File: config.mk
export PLATFORM = asap7
export DESIGN_NAME = engine_stride_index_multi_channel
export DESIGN_NICKNAME = d
export VERILOG_FILES = /design/src/rtl/engine_stride_index_multi_channel_pkg.sv /design/src/rtl/engine_stride_index_rr_select.sv /design/src/rtl/engine_stride_index_multi_channel.sv
export SDC_FILE = /design/constraint.sdc
export NUM_CORES = 1
export LEC_CHECK = 0
export BUFFER_PORTS_ARGS = -buffer_cell BUFx2_ASAP7_75t_R
export CAP_MARGIN = 20
export CORE_MARGIN = 1
export CORE_UTILIZATION = 47
export CORNER = TC
export CTS_CLUSTER_DIAMETER = 10
export CTS_CLUSTER_SIZE = 20
export DETAILED_ROUTE_END_ITERATION = 6
export PLACE_DENSITY = 0.78
export SYNTH_ARGS = -nofsm -noshare
export SYNTH_HDL_FRONTEND = slang
export SYNTH_HIERARCHICAL = 1
export SYNTH_MINIMUM_KEEP_SIZE = 0
export SYNTH_SLANG_ARGS = --single-unit
File: constraint.sdc
# times in ps, capacitances in fF
create_clock -name ap_clk -period 1152 [get_ports ap_clk]
set_input_delay 115.2 -clock ap_clk [delete_from_list [all_inputs] [get_ports ap_clk]]
set_output_delay 115.2 -clock ap_clk [all_outputs]
set_load 2 [all_outputs]
File: src/rtl/engine_stride_index_multi_channel_pkg.sv
// Shared types for the multi-channel stride index engine: FSM state encoding,
// the default-geometry job configuration record and a channel-index width helper.
package engine_stride_index_multi_channel_pkg;

  localparam int SI_NUM_CHANNELS = 4;
  localparam int SI_ADDR_WIDTH   = 32;
  localparam int SI_META_WIDTH   = 32;

  typedef enum logic [2:0] {
    MC_RESET,
    MC_IDLE,
    MC_SETUP,
    MC_START,
    MC_BUSY,
    MC_PAUSE,
    MC_DONE
  } engine_stride_index_mc_state;

  // Job layout at the default geometry; the engine mirrors it at its own widths.
  typedef struct packed {
    logic                       increment;
    logic                       decrement;
    logic [SI_ADDR_WIDTH-1:0]   index_start;
    logic [SI_ADDR_WIDTH-1:0]   index_end;
    logic [SI_ADDR_WIDTH-1:0]   stride;
    logic [SI_ADDR_WIDTH-1:0]   granularity;
    logic [SI_META_WIDTH-1:0]   meta;
    logic [SI_NUM_CHANNELS-1:0] chan_enable;
  } StrideIndexMCConfiguration;

  function automatic int chan_width(input int n);
    return (n > 1) ? $clog2(n) : 1;
  endfunction

endpackage

File: src/rtl/engine_stride_index_rr_select.sv
// Finds the next enabled channel after i_cur_ch, wrapping NUM_CHANNELS-1 -> 0.
// If nothing else is enabled the current channel is returned.
module engine_stride_index_rr_select
  import engine_stride_index_multi_channel_pkg::*;
#(
  parameter int NUM_CHANNELS = 4,
  localparam int CH_W = chan_width(NUM_CHANNELS)
) (
  input  logic [CH_W-1:0]         i_cur_ch,
  input  logic [NUM_CHANNELS-1:0] i_enable,
  output logic [CH_W-1:0]         o_next_ch
);

  logic [CH_W:0]           w_shamt;
  logic [NUM_CHANNELS-1:0] w_rot;

  // Bit k of w_rot is the enable of channel (cur + 1 + k) mod NUM_CHANNELS.
  assign w_shamt = {1'b0, i_cur_ch} + {{CH_W{1'b0}}, 1'b1};
  assign w_rot   = NUM_CHANNELS'({i_enable, i_enable} >> w_shamt);

  always_comb begin : find_next
    int nxt;
    o_next_ch = i_cur_ch;
    for (int k = NUM_CHANNELS - 1; k >= 0; k--) begin
      nxt = (int'(i_cur_ch) + 1 + k) % NUM_CHANNELS;
      if (w_rot[k]) o_next_ch = CH_W'(nxt);
    end
  end

endmodule

File: src/rtl/engine_stride_index_multi_channel.sv
// Stride index generator dealing chunks of 'granularity' indices round-robin over
// NUM_CHANNELS valid/ready channels, with enable mask, pause and wrap-safe termination.
module engine_stride_index_multi_channel
  import engine_stride_index_multi_channel_pkg::*;
#(
  parameter int NUM_CHANNELS = 4,
  parameter int ADDR_WIDTH   = 32,
  parameter int META_WIDTH   = 32
) (
  input  logic                           ap_clk,
  input  logic                           ap_rst_n,
  input  logic                           cfg_valid,
  input  logic                           cfg_increment,
  input  logic                           cfg_decrement,
  input  logic [ADDR_WIDTH-1:0]          cfg_index_start,
  input  logic [ADDR_WIDTH-1:0]          cfg_index_end,
  input  logic [ADDR_WIDTH-1:0]          cfg_stride,
  input  logic [ADDR_WIDTH-1:0]          cfg_granularity,
  input  logic [META_WIDTH-1:0]          cfg_meta,
  input  logic [NUM_CHANNELS-1:0]        chan_enable,
  input  logic                           pause_in,
  output logic [NUM_CHANNELS-1:0]        out_valid,
  output logic [NUM_CHANNELS*ADDR_WIDTH-1:0] out_index,
  output logic [META_WIDTH-1:0]          out_meta,
  input  logic [NUM_CHANNELS-1:0]        out_ready,
  output logic                           busy_out,
  output logic                           done_out,
  output logic                           error_out
);

  localparam int CH_W = chan_width(NUM_CHANNELS);
  localparam logic [CH_W-1:0] LAST_CH = CH_W'(NUM_CHANNELS - 1);

  typedef struct packed {
    logic                    increment;
    logic                    decrement;
    logic [ADDR_WIDTH-1:0]   index_start;
    logic [ADDR_WIDTH-1:0]   index_end;
    logic [ADDR_WIDTH-1:0]   stride;
    logic [ADDR_WIDTH-1:0]   granularity;
    logic [META_WIDTH-1:0]   meta;
    logic [NUM_CHANNELS-1:0] chan_enable;
  } job_t;

  engine_stride_index_mc_state r_state;
  job_t                        r_job;
  logic [ADDR_WIDTH-1:0]       r_idx;
  logic [ADDR_WIDTH-1:0]       r_cnt;
  logic [CH_W-1:0]             r_cur_ch;
  logic [NUM_CHANNELS-1:0]     r_valid;
  logic [ADDR_WIDTH-1:0]       r_index [NUM_CHANNELS];
  logic                        r_pause_req;
  logic                        r_busy;
  logic                        r_done;
  logic                        r_error;

  logic [CH_W-1:0]       w_rr_cur;
  logic [CH_W-1:0]       w_rr_next;
  logic [CH_W-1:0]       w_ch_after;
  logic [ADDR_WIDTH:0]   w_step;
  logic [ADDR_WIDTH-1:0] w_next_idx;
  logic [ADDR_WIDTH-1:0] w_gran;
  logic [ADDR_WIDTH-1:0] w_cnt_inc;
  logic [ADDR_WIDTH-1:0] w_cnt_after;
  logic                  w_last;
  logic                  w_accept;
  logic                  w_chunk_end;
  logic                  w_cfg_err;
  logic                  w_empty;

  // In START the search begins "after" the last channel so the lowest enabled one wins.
  assign w_rr_cur = (r_state == MC_START) ? LAST_CH : r_cur_ch;

  engine_stride_index_rr_select #(
    .NUM_CHANNELS (NUM_CHANNELS)
  ) u_rr_select (
    .i_cur_ch  (w_rr_cur),
    .i_enable  (r_job.chan_enable),
    .o_next_ch (w_rr_next)
  );

  assign w_step = r_job.increment ? ({1'b0, r_idx} + {1'b0, r_job.stride})
                                  : ({1'b0, r_idx} - {1'b0, r_job.stride});
  assign w_next_idx = w_step[ADDR_WIDTH-1:0];
  // The top bit is carry (ascending) or borrow (descending): either ends the job.
  assign w_last = w_step[ADDR_WIDTH] |
                  (r_job.increment ? (w_next_idx >= r_job.index_end)
                                   : (w_next_idx <= r_job.index_end));

  assign w_gran      = (r_job.granularity == '0) ? ADDR_WIDTH'(1) : r_job.granularity;
  assign w_cnt_inc   = r_cnt + ADDR_WIDTH'(1);
  assign w_chunk_end = (w_cnt_inc >= w_gran);
  assign w_cnt_after = w_chunk_end ? '0 : w_cnt_inc;
  assign w_ch_after  = w_chunk_end ? w_rr_next : r_cur_ch;
  assign w_accept    = r_valid[r_cur_ch] & out_ready[r_cur_ch];

  assign w_cfg_err = (r_job.increment == r_job.decrement) | (r_job.stride == '0) |
                     (r_job.chan_enable == '0);
  assign w_empty   = r_job.increment ? (r_job.index_start >= r_job.index_end)
                                     : (r_job.index_start <= r_job.index_end);

  always_ff @(posedge ap_clk or negedge ap_rst_n) begin
    if (!ap_rst_n) begin
      r_state     <= MC_RESET;
      r_job       <= '0;
      r_idx       <= '0;
      r_cnt       <= '0;
      r_cur_ch    <= '0;
      r_valid     <= '0;
      for (int c = 0; c < NUM_CHANNELS; c++) r_index[c] <= '0;
      r_pause_req <= 1'b0;
      r_busy      <= 1'b0;
      r_done      <= 1'b0;
      r_error     <= 1'b0;
    end else begin
      case (r_state)
        MC_RESET: r_state <= MC_IDLE;
        MC_IDLE, MC_DONE: begin
          if (cfg_valid) begin
            r_job.increment   <= cfg_increment;
            r_job.decrement   <= cfg_decrement;
            r_job.index_start <= cfg_index_start;
            r_job.index_end   <= cfg_index_end;
            r_job.stride      <= cfg_stride;
            r_job.granularity <= cfg_granularity;
            r_job.meta        <= cfg_meta;
            r_state           <= MC_SETUP;
            r_busy            <= 1'b1;
            r_done            <= 1'b0;
            r_error           <= 1'b0;
          end
        end
        MC_SETUP: begin
          r_job.chan_enable <= chan_enable;
          r_state           <= MC_START;
        end
        MC_START: begin
          if (w_cfg_err || w_empty) begin
            r_state <= MC_DONE;
            r_busy  <= 1'b0;
            r_done  <= 1'b1;
            r_error <= w_cfg_err;
          end else begin
            r_state             <= MC_BUSY;
            r_idx               <= r_job.index_start;
            r_cnt               <= '0;
            r_cur_ch            <= w_rr_next;
            r_valid             <= NUM_CHANNELS'(1) << w_rr_next;
            r_index[w_rr_next]  <= r_job.index_start;
            r_pause_req         <= 1'b0;
          end
        end
        MC_BUSY: begin
          if (w_accept) begin
            if (w_last) begin
              r_valid     <= '0;
              r_state     <= MC_DONE;
              r_busy      <= 1'b0;
              r_done      <= 1'b1;
              r_pause_req <= 1'b0;
            end else begin
              r_idx    <= w_next_idx;
              r_cnt    <= w_cnt_after;
              r_cur_ch <= w_ch_after;
              if (pause_in || r_pause_req) begin
                r_valid     <= '0;
                r_state     <= MC_PAUSE;
                r_pause_req <= 1'b0;
              end else begin
                r_valid             <= NUM_CHANNELS'(1) << w_ch_after;
                r_index[w_ch_after] <= w_next_idx;
              end
            end
          end else if (pause_in) begin
            r_pause_req <= 1'b1;
          end
        end
        MC_PAUSE: begin
          if (!pause_in) begin
            r_state           <= MC_BUSY;
            r_valid           <= NUM_CHANNELS'(1) << r_cur_ch;
            r_index[r_cur_ch] <= r_idx;
          end
        end
        default: r_state <= MC_IDLE;
      endcase
    end
  end

  for (genvar gi = 0; gi < NUM_CHANNELS; gi++) begin : g_out_index
    assign out_index[gi*ADDR_WIDTH +: ADDR_WIDTH] = r_index[gi];
  end

  assign out_valid = r_valid;
  assign out_meta  = r_job.meta;
  assign busy_out  = r_busy;
  assign done_out  = r_done;
  assign error_out = r_error;

endmodule

After elaboration in Yosys (flattened, before gate mapping). Index checks and enable logic that the tools add are counted.

$add $sub $neg: 8. Order comparisons: 12. Eq/ne operators: 18. Shift operators: 4. Mux-type cells: 73. Bitwise gates (word level): 7. Reductions and logical operators: 21.

Operators by type and width (count): two-way mux 128 bit (5); bitwise mux 128 bit (3); one-hot mux 128 bit (3 select lines) (1); two-way mux 32 bit (11); demux 32 bit (select 2 bit) (3); one-hot mux 32 bit (2 select lines) (2); greater-or-equal comparator 32 bit (3); <= comparator 32 bit (2); zero test 32 bit (2); adder 32 x 32 -> 33 bit (1); two-way mux 33 bit (1); subtractor 32 x 32 -> 33 bit (1); adder 32 x 1 -> 32 bit (second input constant) (1); two-way mux 2 bit (10); two-way mux 4 bit (5); two-way mux 1 bit (18); AND reduction 4 bit (4); two-way mux 3 bit (5); one-hot mux 3 bit (5 select lines) (1); != test 2 bit (second input constant) (7); one-hot mux 4 bit (3 select lines) (1); << shifter 1 x 2 -> 4 bit (first input constant) (3); equality test 3 bit (second input constant) (3); greater-or-equal comparator 3 bit (second input constant) (3); 29 further kinds (47).

Bits in registers: 371. Output and inout bits: 167. Logic and storage cells: 164.

Depth between registers and ports, before layout. Gate-level depths: netlist (run 1).

Word-level depth: 19. Gate-level depth with buffers: 31. Mapped depth without buffers: 23.

Hierarchy. The synthesis (run 1) kept the hierarchy.

By module, submodules not included: engine_stride_index_multi_channel (instances 1, cells each 3262, area an instance 432.443 µm², seq. area each 140.639 µm²); engine_stride_index_rr_select (instances 1, cells each 15, area an instance 1.575 µm², seq. area each 0.000 µm²).

Worst setup path before layout (run 1). No wires, ideal clock.

Path kind: register to register. Start: register r_job[165] (netlist name). End: register r_index, in the netlist out_index[65]. Library setup time: 28.4 ps. Arrival time: 911.0 ps. Required time: 1123.6 ps. Path slack: 212.7 ps. Stages on the path, launching flop included: 28. Clock period less this slack: 939.3 ps. Cell sequence: DFFASRHQNx1 > BUFx2 > BUFx2 > BUFx2 > BUFx2 > AND2x2 > XNOR2x2 > FAx1 > INVx1 > OR4x1 > AO33x2 > OA211x2 > OAI21x1 > AO21x1 > AOI211x1 > OA211x2 > OA211x2 > XNOR2x2 > AO21x1 > OR4x1 > OR4x1 > AOI21x1 > OR2x2 > BUFx6f > BUFx12f > AOI21x1 > BUFx6f > OAI22x1.

Longest elaborated chain between the ends: 6. Elaborated cells between the ends (all ways): 18. Those cells by class: 2 x order compare; 3 x eq/ne; 8 x mux; 3 x bitwise; 2 x reduce/logical.

Ends and longest elaborated chain: start: declaration (line engine_stride_index_multi_channel.sv:46) `job_t r_job;`; two-way mux 33 bit / equality test 1 bit (equally long branches) (line engine_stride_index_multi_channel.sv:82, engine_stride_index_multi_channel.sv:97); <= comparator 32 bit (tied with other cells) (line engine_stride_index_multi_channel.sv:88) `: (w_next_idx <= r_job.index_end));`; two-way mux 1 bit (tied with other cells) (line engine_stride_index_multi_channel.sv:87) `(r_job.increment ? (w_next_idx >= r_job.index_end)`; OR 1 bit (tied with other cells) (line engine_stride_index_multi_channel.sv:86) `assign w_last = w_step[ADDR_WIDTH] |`; != test 2 bit (no line) / two-way mux 128 bit (equally long branches); AND reduction 6 bit (no line) / one-hot mux 128 bit (3 select lines) (equally long branches); end signal: indexed assignment (line engine_stride_index_multi_channel.sv:149) `r_index[w_rr_next] <= r_job.index_start;`; end signal: indexed assignment (line engine_stride_index_multi_channel.sv:171) `r_index[w_ch_after] <= w_next_idx;`; end signal: indexed assignment (line engine_stride_index_multi_channel.sv:182) `r_index[r_cur_ch] <= r_idx;`; end: declaration (line engine_stride_index_multi_channel.sv:51) `logic [ADDR_WIDTH-1:0] r_index [NUM_CHANNELS];`.

Several ways; a longest one is shown, not always the timed one. The select of a mux whose other input is x is not followed. A chain may end at the register's enable or synchronous reset.

Worst setup path in the final report (run 1).
Start: register r_job[69] (netlist name). End: register r_index, in the netlist out_index[5].

Longest elaborated chain between the ends: 7. Elaborated cells between the ends (all ways): 19. Those cells by class: 2 x add/sub; 2 x order compare; 2 x eq/ne; 7 x mux; 3 x bitwise; 3 x reduce/logical.

Ends and longest elaborated chain: subtractor 32 x 32 -> 33 bit / adder 32 x 32 -> 33 bit (equally long branches) (line engine_stride_index_multi_channel.sv:83, engine_stride_index_multi_channel.sv:82); two-way mux 33 bit (line engine_stride_index_multi_channel.sv:82) `assign w_step = r_job.increment ? ({1'b0, r_idx} + {1'b0, r_job.stride})`; <= comparator 32 bit (tied with other cells) (line engine_stride_index_multi_channel.sv:88); two-way mux 1 bit / two-way mux 128 bit (equally long branches) (line engine_stride_index_multi_channel.sv:87, engine_stride_index_multi_channel.sv:165); OR 1 bit / two-way mux 128 bit (equally long branches) (line engine_stride_index_multi_channel.sv:86, engine_stride_index_multi_channel.sv:155); != test 2 bit (no line) / two-way mux 128 bit (equally long branches); AND reduction 6 bit (no line) / one-hot mux 128 bit (3 select lines) (equally long branches).

Several ways; a longest one is shown, not always the timed one. The select of a mux whose other input is x is not followed.

==> results of run 1 <==
registers in the layout (all words and copies together), names as in the netlist:
register / flops
r_job: 134
out_index: 128
out_meta: 32
r_cnt: 32
r_idx: 32
out_valid: 4
r_state: 3
r_cur_ch: 2
busy_out: 1
done_out: 1
error_out: 1
r_pause_req: 1
metrics by stage:
step / instance area, um2 / setup slack, ps / hold slack (ps)
finish: 474 / 14.7 / 13.1
global route: 474 / 0.892 / 8.49
CTS: 473 / 48.8 / 19.2
detailed placement: 462 / 58.1 / 58.1
global placement: 462 / 64.3 / 57.2
floorplan: 450 / 213 / 55.4
cell type report:
class                           count  share of cell area [%]
Tie cell                          371                    3.43
Clock inverter                     13                   0.348
Inverter                          361                    3.34
Multi-Input combinational cell   2232                    53.2
Sequential cell                   371                    29.7
Timing Repair Buffer              383                    6.27
Tap cell                          281                    1.73
Clock buffer                       34                    2.01
cell usage in the layout (no fill, tap or decap), types with 41 or more instances in the layout:
master       Yosys  layout
AOI21x1         49      49
OA21x2          81      81
OR2x2           51      51
AND2x2         131     131
XNOR2x2        128     128
DFFASRHQNx1    371     371
AND4x1          59      59
TIEHIx1          1     371
AO21x1         438     434
AND3x1         297     297
INVx1          359     359
OAI22x1        133     133
MAJx2           41      41
NAND2x1        118     118
OR3x1           62      62
NOR2x1         110     110
OA222x2        122     122
BUFx2          251     338
cells by family after synthesis:
| group | Yosys count | synth area share (%) |
|---|---|---|
| compound gates | 1071 | 30.1 |
| flops | 371 | 32.4 |
| xor+xnor | 161 | 5.95 |
| simple gates | 957 | 20.6 |
| buf+inv | 673 | 9.57 |
| fa+ha+maj | 43 | 1.33 |
| other cells | 1 | 0.0101 |
worst max-delay path by stage:
| stage | from | end | slack (ps) | cells after the start |
|---|---|---|---|---|
| after CTS | r_job[69] | out_index[83] | 49 | 23 |
| after floorplan | r_job[165] | out_index[65] | 213 | 27 |
| after detailed placement | r_job[69] | out_index[59] | 58 | 23 |
| after global placement | r_job[69] | out_index[50] | 64 | 23 |
| final | r_job[69] | out_index[5] | 15 | 24 |
| after global routing | r_job[69] | out_index[83] | 0.9 | 23 |
critical path, cell delays in order (launching register included):
cell and delay [ps]:
DFFASRHQNx1 98, AND5x2 80, AND3x2 78, AO211x2 49, OA21x2 27, AND3x1 38, AND3x1 54, AND2x2 30
AO21x1 21, AOI211x1 28, MAJx2 37, MAJx2 29, INVx1 14, FAx1 57, XNOR2x2 42, NAND2x1 10
OR2x2 27, AO21x1 27, OR4x1 46, OR4x1 50, AOI21x1 22, OR2x2 53, AOI21x1 67, BUFx6f 45
OAI22x1 32
layer usage:
metal,global-route usage [%],up-vias,share of wire (%)
M6,0,0,0
M3,28.7,3397,50
M5,3.43,0,4.4
M1,-,12400,-
M2,30.2,19400,30
M7,0,-,0
M4,4.06,383,16
==> metrics.txt, run 1 <==
outcome completed; row count 112; HPWL after detailed placement around 9100 um; Crit Path Class flip-flop to flip-flop; via count 35600; Die Ht 32.4 um; top area cells in the synthesized netlist DFFASRHQNx1, AO21x1, AND3x1; Tcrit/Tclk final 98.7%; drt drc 0; Starting Density 47.3%; path depth of the worst reg2reg path 24; RSZ-0062 raised after global routing false; drt pass-1 iters 5; Min-Delay Path Class input port to async pin; via/cell ratio 8.80; Most used DFF post-synth DFFASRHQNx1; wire per inst 3.05 um; clock buffer depth 3; Fin. Hold Viols 0; Max H-tree Level 1; post-synthesis sequential area ratio 32.4%; CTS resizes 0; Final min period 1137 ps; CTS Hold Buffers Added 0; IO Count approximately 340; syn_area_per_cell 0.132 um2; most common cell in the netlist AO21x1; worst endpoint required time about 1200 ps; R2R setup slack 15 ps; cts bufs inserted 27; # diodes 0; Die Width 32.4 um; Layout Nets 3923; max-cap violations 0; IO buf count 340; M4 wire len 1920 um; M3 WL post-DR 6170 um; M2 WL 3720 um; TritonCTS clock tree built; CTS Root Cell BUFx8; area growth from synthesis to layout 9.12%; FF-to-FF Start r_job[69]; Max Slew Vio Count 0; Final TNS setup 0 ps; Slew Limit Headroom 7.76%; cell taking the most area after synthesis DFFASRHQNx1; Yosys cell types 55; grt total ovfl 0; Syn Std Cell Area 434 um2; vias in the first global route ~31000; Crit. End Element flip-flop; Max Freq just under 0.9 GHz; Global Route Usage Sum 13.6%; Final ANT Viol Nets 0; post-synthesis instance total 3277; warnings from Yosys 33; clock slew at the register clock pins of the worst setup and hold paths approximately 16 ps; Reg-to-Reg End out_index[5]; endpoints failing setup 0; starting DRC count in detailed routing 1222; largest net degree at the start of global routing 100; Post-CTS Setup Bufs 0; CP startpoint kind flip-flop; Post-Layout Cell Count 4046; Worst Skew approximately 14 ps; first-pass GRT wire length 18000 um; sequential cell area 141 um2; worst skew pair latency 103 ps; Worst Path Max Fanout 23; Die Area 1050 um2; area of the core 918 um2; share of layout cells above drive strength 1 between 30% and 40%; top cells by count, synth AO21x1, DFFASRHQNx1, INVx1; area of the multi-input gates roughly 250 um2; Post-Place Cells 3997; synthesized flop and latch total 371; Critical Path AT 1210 ps; CTS sink count ~370; Util after Layout around half; RD Place Congestion 0.626; final WL ~12000 um; Slew @ Worst Pin 295 ps; FFs w/ async S/R, synth 100%; Yosys top cell area share 32.4%; layout filler cell count roughly 4800
Power of run 1 is left out: the tool's default activity adds up to more than one toggle a clock period on the data nets, which glitch-free logic cannot reach.
==> run 2: changes to the inputs <==
--- a/config.mk
+++ b/config.mk
@@ -14,6 +14,8 @@
 export CTS_CLUSTER_SIZE = 20
 export DETAILED_ROUTE_END_ITERATION = 6
 export PLACE_DENSITY = 0.78
+export RECOVER_POWER = 50
+export SKIP_LAST_GASP = 1
 export SYNTH_ARGS = -nofsm -noshare
 export SYNTH_HDL_FRONTEND = slang
 export SYNTH_HIERARCHICAL = 1
==> run 2 against run 1 <==
Effect of this change: the flow now finishes with violations (max-slew violations); routed wire length rose by 0.11%; sequential share of layout area rose by 0.052 points; register-to-register slack improved by 8 ps; clock skew rose by 0.65 ps; global-route usage did not move; core utilization fell by 0.091 points.
==> metrics.txt, run 2 (synthesized netlist as in run 1, its figures left out) <==
outcome finished with violations (was completed); failing checks max-slew violations; Global Route Usage Sum 13.6% (unchanged); Die Ht 32.4 um (unchanged); Crit Path Class flip-flop to flip-flop (unchanged); M2 WL 3670 um (was 3720 um); commonest non-fill, non-tap cells in the layout AO21x1, DFFASRHQNx1, TIEHIx1 (unchanged); Max Slew Vio Count 175 (was 0); most common cell after layout, fill and taps aside AO21x1 (unchanged); starting DRC count in detailed routing 1290 (was 1222); via count 35600 (about the same); TritonCTS clock tree built (unchanged); Biggest register r_job (unchanged); grt total ovfl 0 (unchanged); slowest CP cell DFFASRHQNx1 (unchanged); CTS resizes 0 (unchanged); endpoints failing setup 0 (unchanged); placed instance area 462 um2 (unchanged); Final ANT Viol Nets 0 (unchanged); Starting Density 47.3% (unchanged); Max Freq 0.885 GHz (was 0.879 GHz); M4 wire len 1960 um (was 1920 um); CP startpoint kind flip-flop (unchanged); layout filler cell count 4759 (was 4757); # diodes 0 (unchanged); IO buf count 340 (unchanged); Min-Delay Path Class input port to async pin (unchanged); worst endpoint required time 1225 ps (about the same); Worst Path Max Fanout 23 (unchanged); largest net degree at the start of global routing 100 (unchanged); IO Count 341 (unchanged); Worst Skew 14.5 ps (was 13.9 ps); area of the core 918 um2 (unchanged); via/cell ratio 8.80 (about the same); Layout Nets 3923 (unchanged); CTS Hold Buffers Added 0 (unchanged); Post-CTS Setup Bufs 0 (unchanged); path depth of the worst reg2reg path 24 (unchanged); CTS Root Cell BUFx8 (unchanged); Die Area 1050 um2 (unchanged); worst skew pair latency 104 ps (was 103 ps); clock buffer depth 3 (unchanged); max reg flops 134 (unchanged); max incr delay on CP 98 ps (about the same); Final min period 1129 ps (was 1137 ps); area growth from synthesis to layout 8.93% (was 9.12%); drt drc 0 (unchanged); Final Cell Area 473 um2 (was 474 um2); RD Place Congestion 0.626 (unchanged); Critical Path AT 1203 ps (was 1210 ps); share of layout cells above drive strength 1 30.1% (unchanged); CTS sink count 371 (unchanged); final WL 12400 um (about the same); crit-path cells AND5x2 > AND3x2 > AO211x2 > OA21x2 > AND3x1 > AND3x1 > AND2x2 > AO21x1 > AOI211x1 > MAJx2 > MAJx2 > INVx1 > FAx1 > XNOR2x2 > NAND2x1 > OR2x2 > AO21x1 > OR4x1 > OR4x1 > AOI21x1 > OR2x2 > AOI21x1 > BUFx6f > OAI22x1 (unchanged); Crit. End Element flip-flop (unchanged); HPWL after detailed placement 9140 um (unchanged); wire per inst 3.06 um (was 3.05 um); CP delay by family, top simple AND/OR/NAND/NOR gates (unchanged); top sig layer M5 (unchanged); Crit. path cell count 24 (unchanged); Tcrit/Tclk final 98.0% (was 98.7%); RSZ-0062 raised after global routing false (unchanged); Fin. Hold Viols 0 (unchanged); M3 WL post-DR 6180 um (was 6170 um); vias in the first global route 30800 (unchanged); max-cap violations 0 (unchanged); Slew @ Worst Pin 449 ps (was 295 ps); Buf/Inv on CP 2 (unchanged); Die Width 32.4 um (unchanged); first-pass GRT wire length 18000 um (unchanged); clock slew at the register clock pins of the worst setup and hold paths 16 ps (about the same); Max H-tree Level 1 (unchanged); row count 112 (unchanged); drt pass-1 iters 5 (unchanged); cts bufs inserted 27 (unchanged); Final TNS setup 0 ps (unchanged); Slew Limit Headroom -40.2% (was 7.76%)
[run 2: layer usage]
metal,global-route usage (%),vias up
M5,3.43,0
M4,4.06,368
M6,0,0
M7,0,-
M1,-,12400
M2,30.2,19300
M3,28.7,3522
[run 2: final cells by class]
type | count | area [um2] | area share (%)
multi-input cells | 2232 | 252 | 53.3
flip-flops and latches | 371 | 141 | 29.7
repair buffers | 383 | 28.9 | 6.11
tie cells | 371 | 16.2 | 3.43
inverters | 361 | 15.8 | 3.35
clock buffers | 34 | 9.51 | 2.01
well taps | 281 | 8.19 | 1.73
clock inverters | 13 | 1.65 | 0.348
[run 2: worst paths after layout]
kind	slack, ps	startpoint	endpoint
setup / recovery	23	r_job[69]	out_index[2]
hold / removal	26	ap_rst_n	r_job[95]
setup reg to reg	23	r_job[69]	out_index[2]
hold reg to reg	57	r_pause_req	r_pause_req
max in group asynchronous	653	ap_rst_n	r_job[1]
min in group ap_clk	32	cfg_stride[30]	r_job[98]
[run 2: per-stage QoR]
step,utilization [%],hold slack [ps],cells,setup slack [ps]
detailed placement,50.3,58.1,3997,58.1
floorplan,-,55.4,3647,213
finish,51.5,26.5,4046,22.5
CTS,51.5,19.2,4044,48.8
global placement,50.3,57.2,3997,64.3
global route,51.5,25.4,4046,0.892
Power of run 2 is left out for the same reason.
==> run 3: changes to the inputs <==
--- a/config.mk
+++ b/config.mk
@@ -5,7 +5,6 @@
 export SDC_FILE = /design/constraint.sdc
 export NUM_CORES = 1
 export LEC_CHECK = 0
-export BUFFER_PORTS_ARGS = -buffer_cell BUFx2_ASAP7_75t_R
 export CAP_MARGIN = 20
 export CORE_MARGIN = 1
 export CORE_UTILIZATION = 47
@@ -13,7 +12,8 @@
 export CTS_CLUSTER_DIAMETER = 10
 export CTS_CLUSTER_SIZE = 20
 export DETAILED_ROUTE_END_ITERATION = 6
-export PLACE_DENSITY = 0.78
+export DONT_BUFFER_PORTS = 1
+export PLACE_DENSITY = 0.74
 export RECOVER_POWER = 50
 export SKIP_LAST_GASP = 1
 export SYNTH_ARGS = -nofsm -noshare
==> run 3 against run 2 <==
Effect of this change: the flow finishes with violations (max-capacitance violations, max-slew violations); global-route usage shrank 0.058 points; die area is the same; critical path depth is the same; fmax grew 2.3%; cell count shrank 8.0%; first-iteration DRC count shrank 14%; worst setup slack gained 25 ps; largest cell class unchanged.
==> metrics.txt, run 3 (synthesized netlist as in run 1, its figures left out) <==
wire per inst 3.32 um (was 3.06 um); CTS Root Cell BUFx8 (unchanged); worst endpoint required time 1228 ps (was 1225 ps); Crit. End Element flip-flop (unchanged); via count 34300 (was 35600); Die Width 32.4 um (unchanged); RSZ-0062 raised after global routing false (unchanged); hold path depth 1; max incr delay on CP 85 ps (was 98 ps); R2R setup slack 48 ps (was 23 ps); Biggest register r_job (unchanged); crit-path cells AND5x2 > AND3x2 > AO211x2 > OA21x2 > AND3x1 > AND3x1 > AND2x2 > AO21x1 > AOI211x1 > MAJx2 > MAJx2 > INVx1 > FAx1 > XNOR2x2 > NAND2x1 > OR2x2 > AO21x1 > OR4x1 > OR4x1 > AND3x2 > OR2x2 > AO21x2 > BUFx6f > OAI22x1 (was AND5x2 > AND3x2 > AO211x2 > OA21x2 > AND3x1 > AND3x1 > AND2x2 > AO21x1 > AOI211x1 > MAJx2 > MAJx2 > INVx1 > FAx1 > XNOR2x2 > NAND2x1 > OR2x2 > AO21x1 > OR4x1 > OR4x1 > AOI21x1 > OR2x2 > AOI21x1 > BUFx6f > OAI22x1); Buf/Inv on CP 2 (unchanged); Util after Layout 49.3% (was 51.5%); RD Place Congestion 0.616 (was 0.626); IO Count 341 (unchanged); Worst Skew 14.1 ps (was 14.5 ps); Final TNS setup 0 ps (unchanged); Die Ht 32.4 um (unchanged); final WL 12300 um (was 12400 um); clock buffer depth 3 (unchanged); Reg-to-Reg End out_index[122] (was out_index[2]); path depth of the worst reg2reg path 24 (unchanged); CP startpoint kind flip-flop (unchanged); HPWL after detailed placement 8990 um (was 9140 um); clock slew at the register clock pins of the worst setup and hold paths 18 ps (was 16 ps); failing checks max-capacitance violations, max-slew violations (was max-slew violations); first-pass GRT wire length 17700 um (was 18000 um); row count 112 (unchanged); Final min period 1104 ps (was 1129 ps); drt pass-1 iters 4 (was 5); CTS sink count 371 (unchanged); # diodes 0 (unchanged); worst skew pair latency 110 ps (was 104 ps); grt total ovfl 0 (unchanged); Fin. Hold Viols 0 (unchanged); Final ANT Viol Nets 0 (unchanged); CP delay by family, top simple AND/OR/NAND/NOR gates (unchanged); Slew Limit Headroom -122% (was -40.2%); placed instance area 438 um2 (was 462 um2); Worst Path Max Fanout 21 (was 23); slowest CP cell DFFASRHQNx1 (unchanged); Global Route Usage Sum 13.5% (was 13.6%); endpoints failing setup 0 (unchanged); FF-to-FF Start r_job[72] (was r_job[69]); max-cap violations 2 (was 0); Max Freq 0.906 GHz (was 0.885 GHz); Tcrit/Tclk final 95.8% (was 98.0%); TritonCTS clock tree built (unchanged); Starting Density 47.3% (unchanged); share of layout cells above drive strength 1 23.5% (was 30.1%); most common cell after layout, fill and taps aside AO21x1 (unchanged); starting DRC count in detailed routing 1109 (was 1290); Max H-tree Level 1 (unchanged); Final Cell Area 452 um2 (was 473 um2); drt drc 0 (unchanged); worst hold slack 8.43 ps (was 26.5 ps); Crit Path Class flip-flop to flip-flop (unchanged); Die Area 1050 um2 (unchanged); commonest non-fill, non-tap cells in the layout AO21x1, DFFASRHQNx1, TIEHIx1 (unchanged); area of the core 918 um2 (unchanged); IO buf count 0 (was 340); vias in the first global route 29100 (was 30800); cts bufs inserted 30 (was 27); largest net degree at the start of global routing 153 (was 100); outcome finished with violations (unchanged); Layout Nets 3597 (was 3923); hold endpoint r_job[52]; max reg flops 134 (unchanged); hold wc startpoint cfg_granularity[16]; via/cell ratio 9.21 (was 8.80); Critical Path AT 1180 ps (was 1203 ps); Slew @ Worst Pin 711 ps (was 449 ps); Max Slew Vio Count 345 (was 175); Min-Delay Path Class input port to flip-flop (was input port to async pin); area growth from synthesis to layout 4.23% (was 8.93%)
run 3: layout make-up:
cell class              instances  area, um2
inverters                     361       15.8
clock inverters                18       4.74
tie cells                     371       16.2
flip-flops and latches        371        141
well taps                     281       8.19
fillers                      4594        465
multi-input cells            2232        252
repair buffers                 54       5.18
clock buffers                  34       9.71
run 3: worst register-to-register path, stage by stage, from the launching register on:
cell         delay [ps]
DFFASRHQNx1          85
AND5x2               78
AND3x2               81
AO211x2              56
OA21x2               26
AND3x1               38
AND3x1               55
AND2x2               30
AO21x1               21
AOI211x1             30
MAJx2                38
MAJx2                28
INVx1                13
FAx1                 58
XNOR2x2              42
NAND2x1               9
OR2x2                27
AO21x1               27
OR4x1                47
OR4x1                51
AND3x2               28
OR2x2                49
AO21x2               81
BUFx6f               49
OAI22x1              29
run 3: worst max-delay path by stage:
stage | startpoint | to | cells past startpoint
after CTS | r_job[72] | out_index[122] | 24
after global routing | r_job[72] | out_index[113] | 24
final | r_job[72] | out_index[122] | 24
after detailed placement | r_job[72] | out_index[113] | 24
after floorplan | r_job[165] | out_index[65] | 27
after global placement | r_job[72] | out_index[114] | 24
run 3: what timing repair did:
item                      in CTS  in global routing
hold endpoints to repair      81                  0
hold buffers                   5                  0
setup buffers                  0                  0
run 3: metal layers:
metal  global-route usage [%]  routed length (um)  up-vias
M1                          -                   -    11700
M2                       29.1                3750    19000
M3                       28.1                6090     3124
M4                       5.13                1900      415
M5                       3.85                 585       10
M6                    0.00593                   5        4
M7                      0.138                  14        -
run 3: through the flow:
step | setup slack, ps | std cells
6_report | 47.9 | 3722
5_1_grt | 18.9 | 3722
4_1_cts | 66.8 | 3721
3_5_place_dp | 75.8 | 3664
3_3_place_gp | 84.6 | 3664
2_1_floorplan | 213 | 3647
Power of run 3 is left out for the same reason.
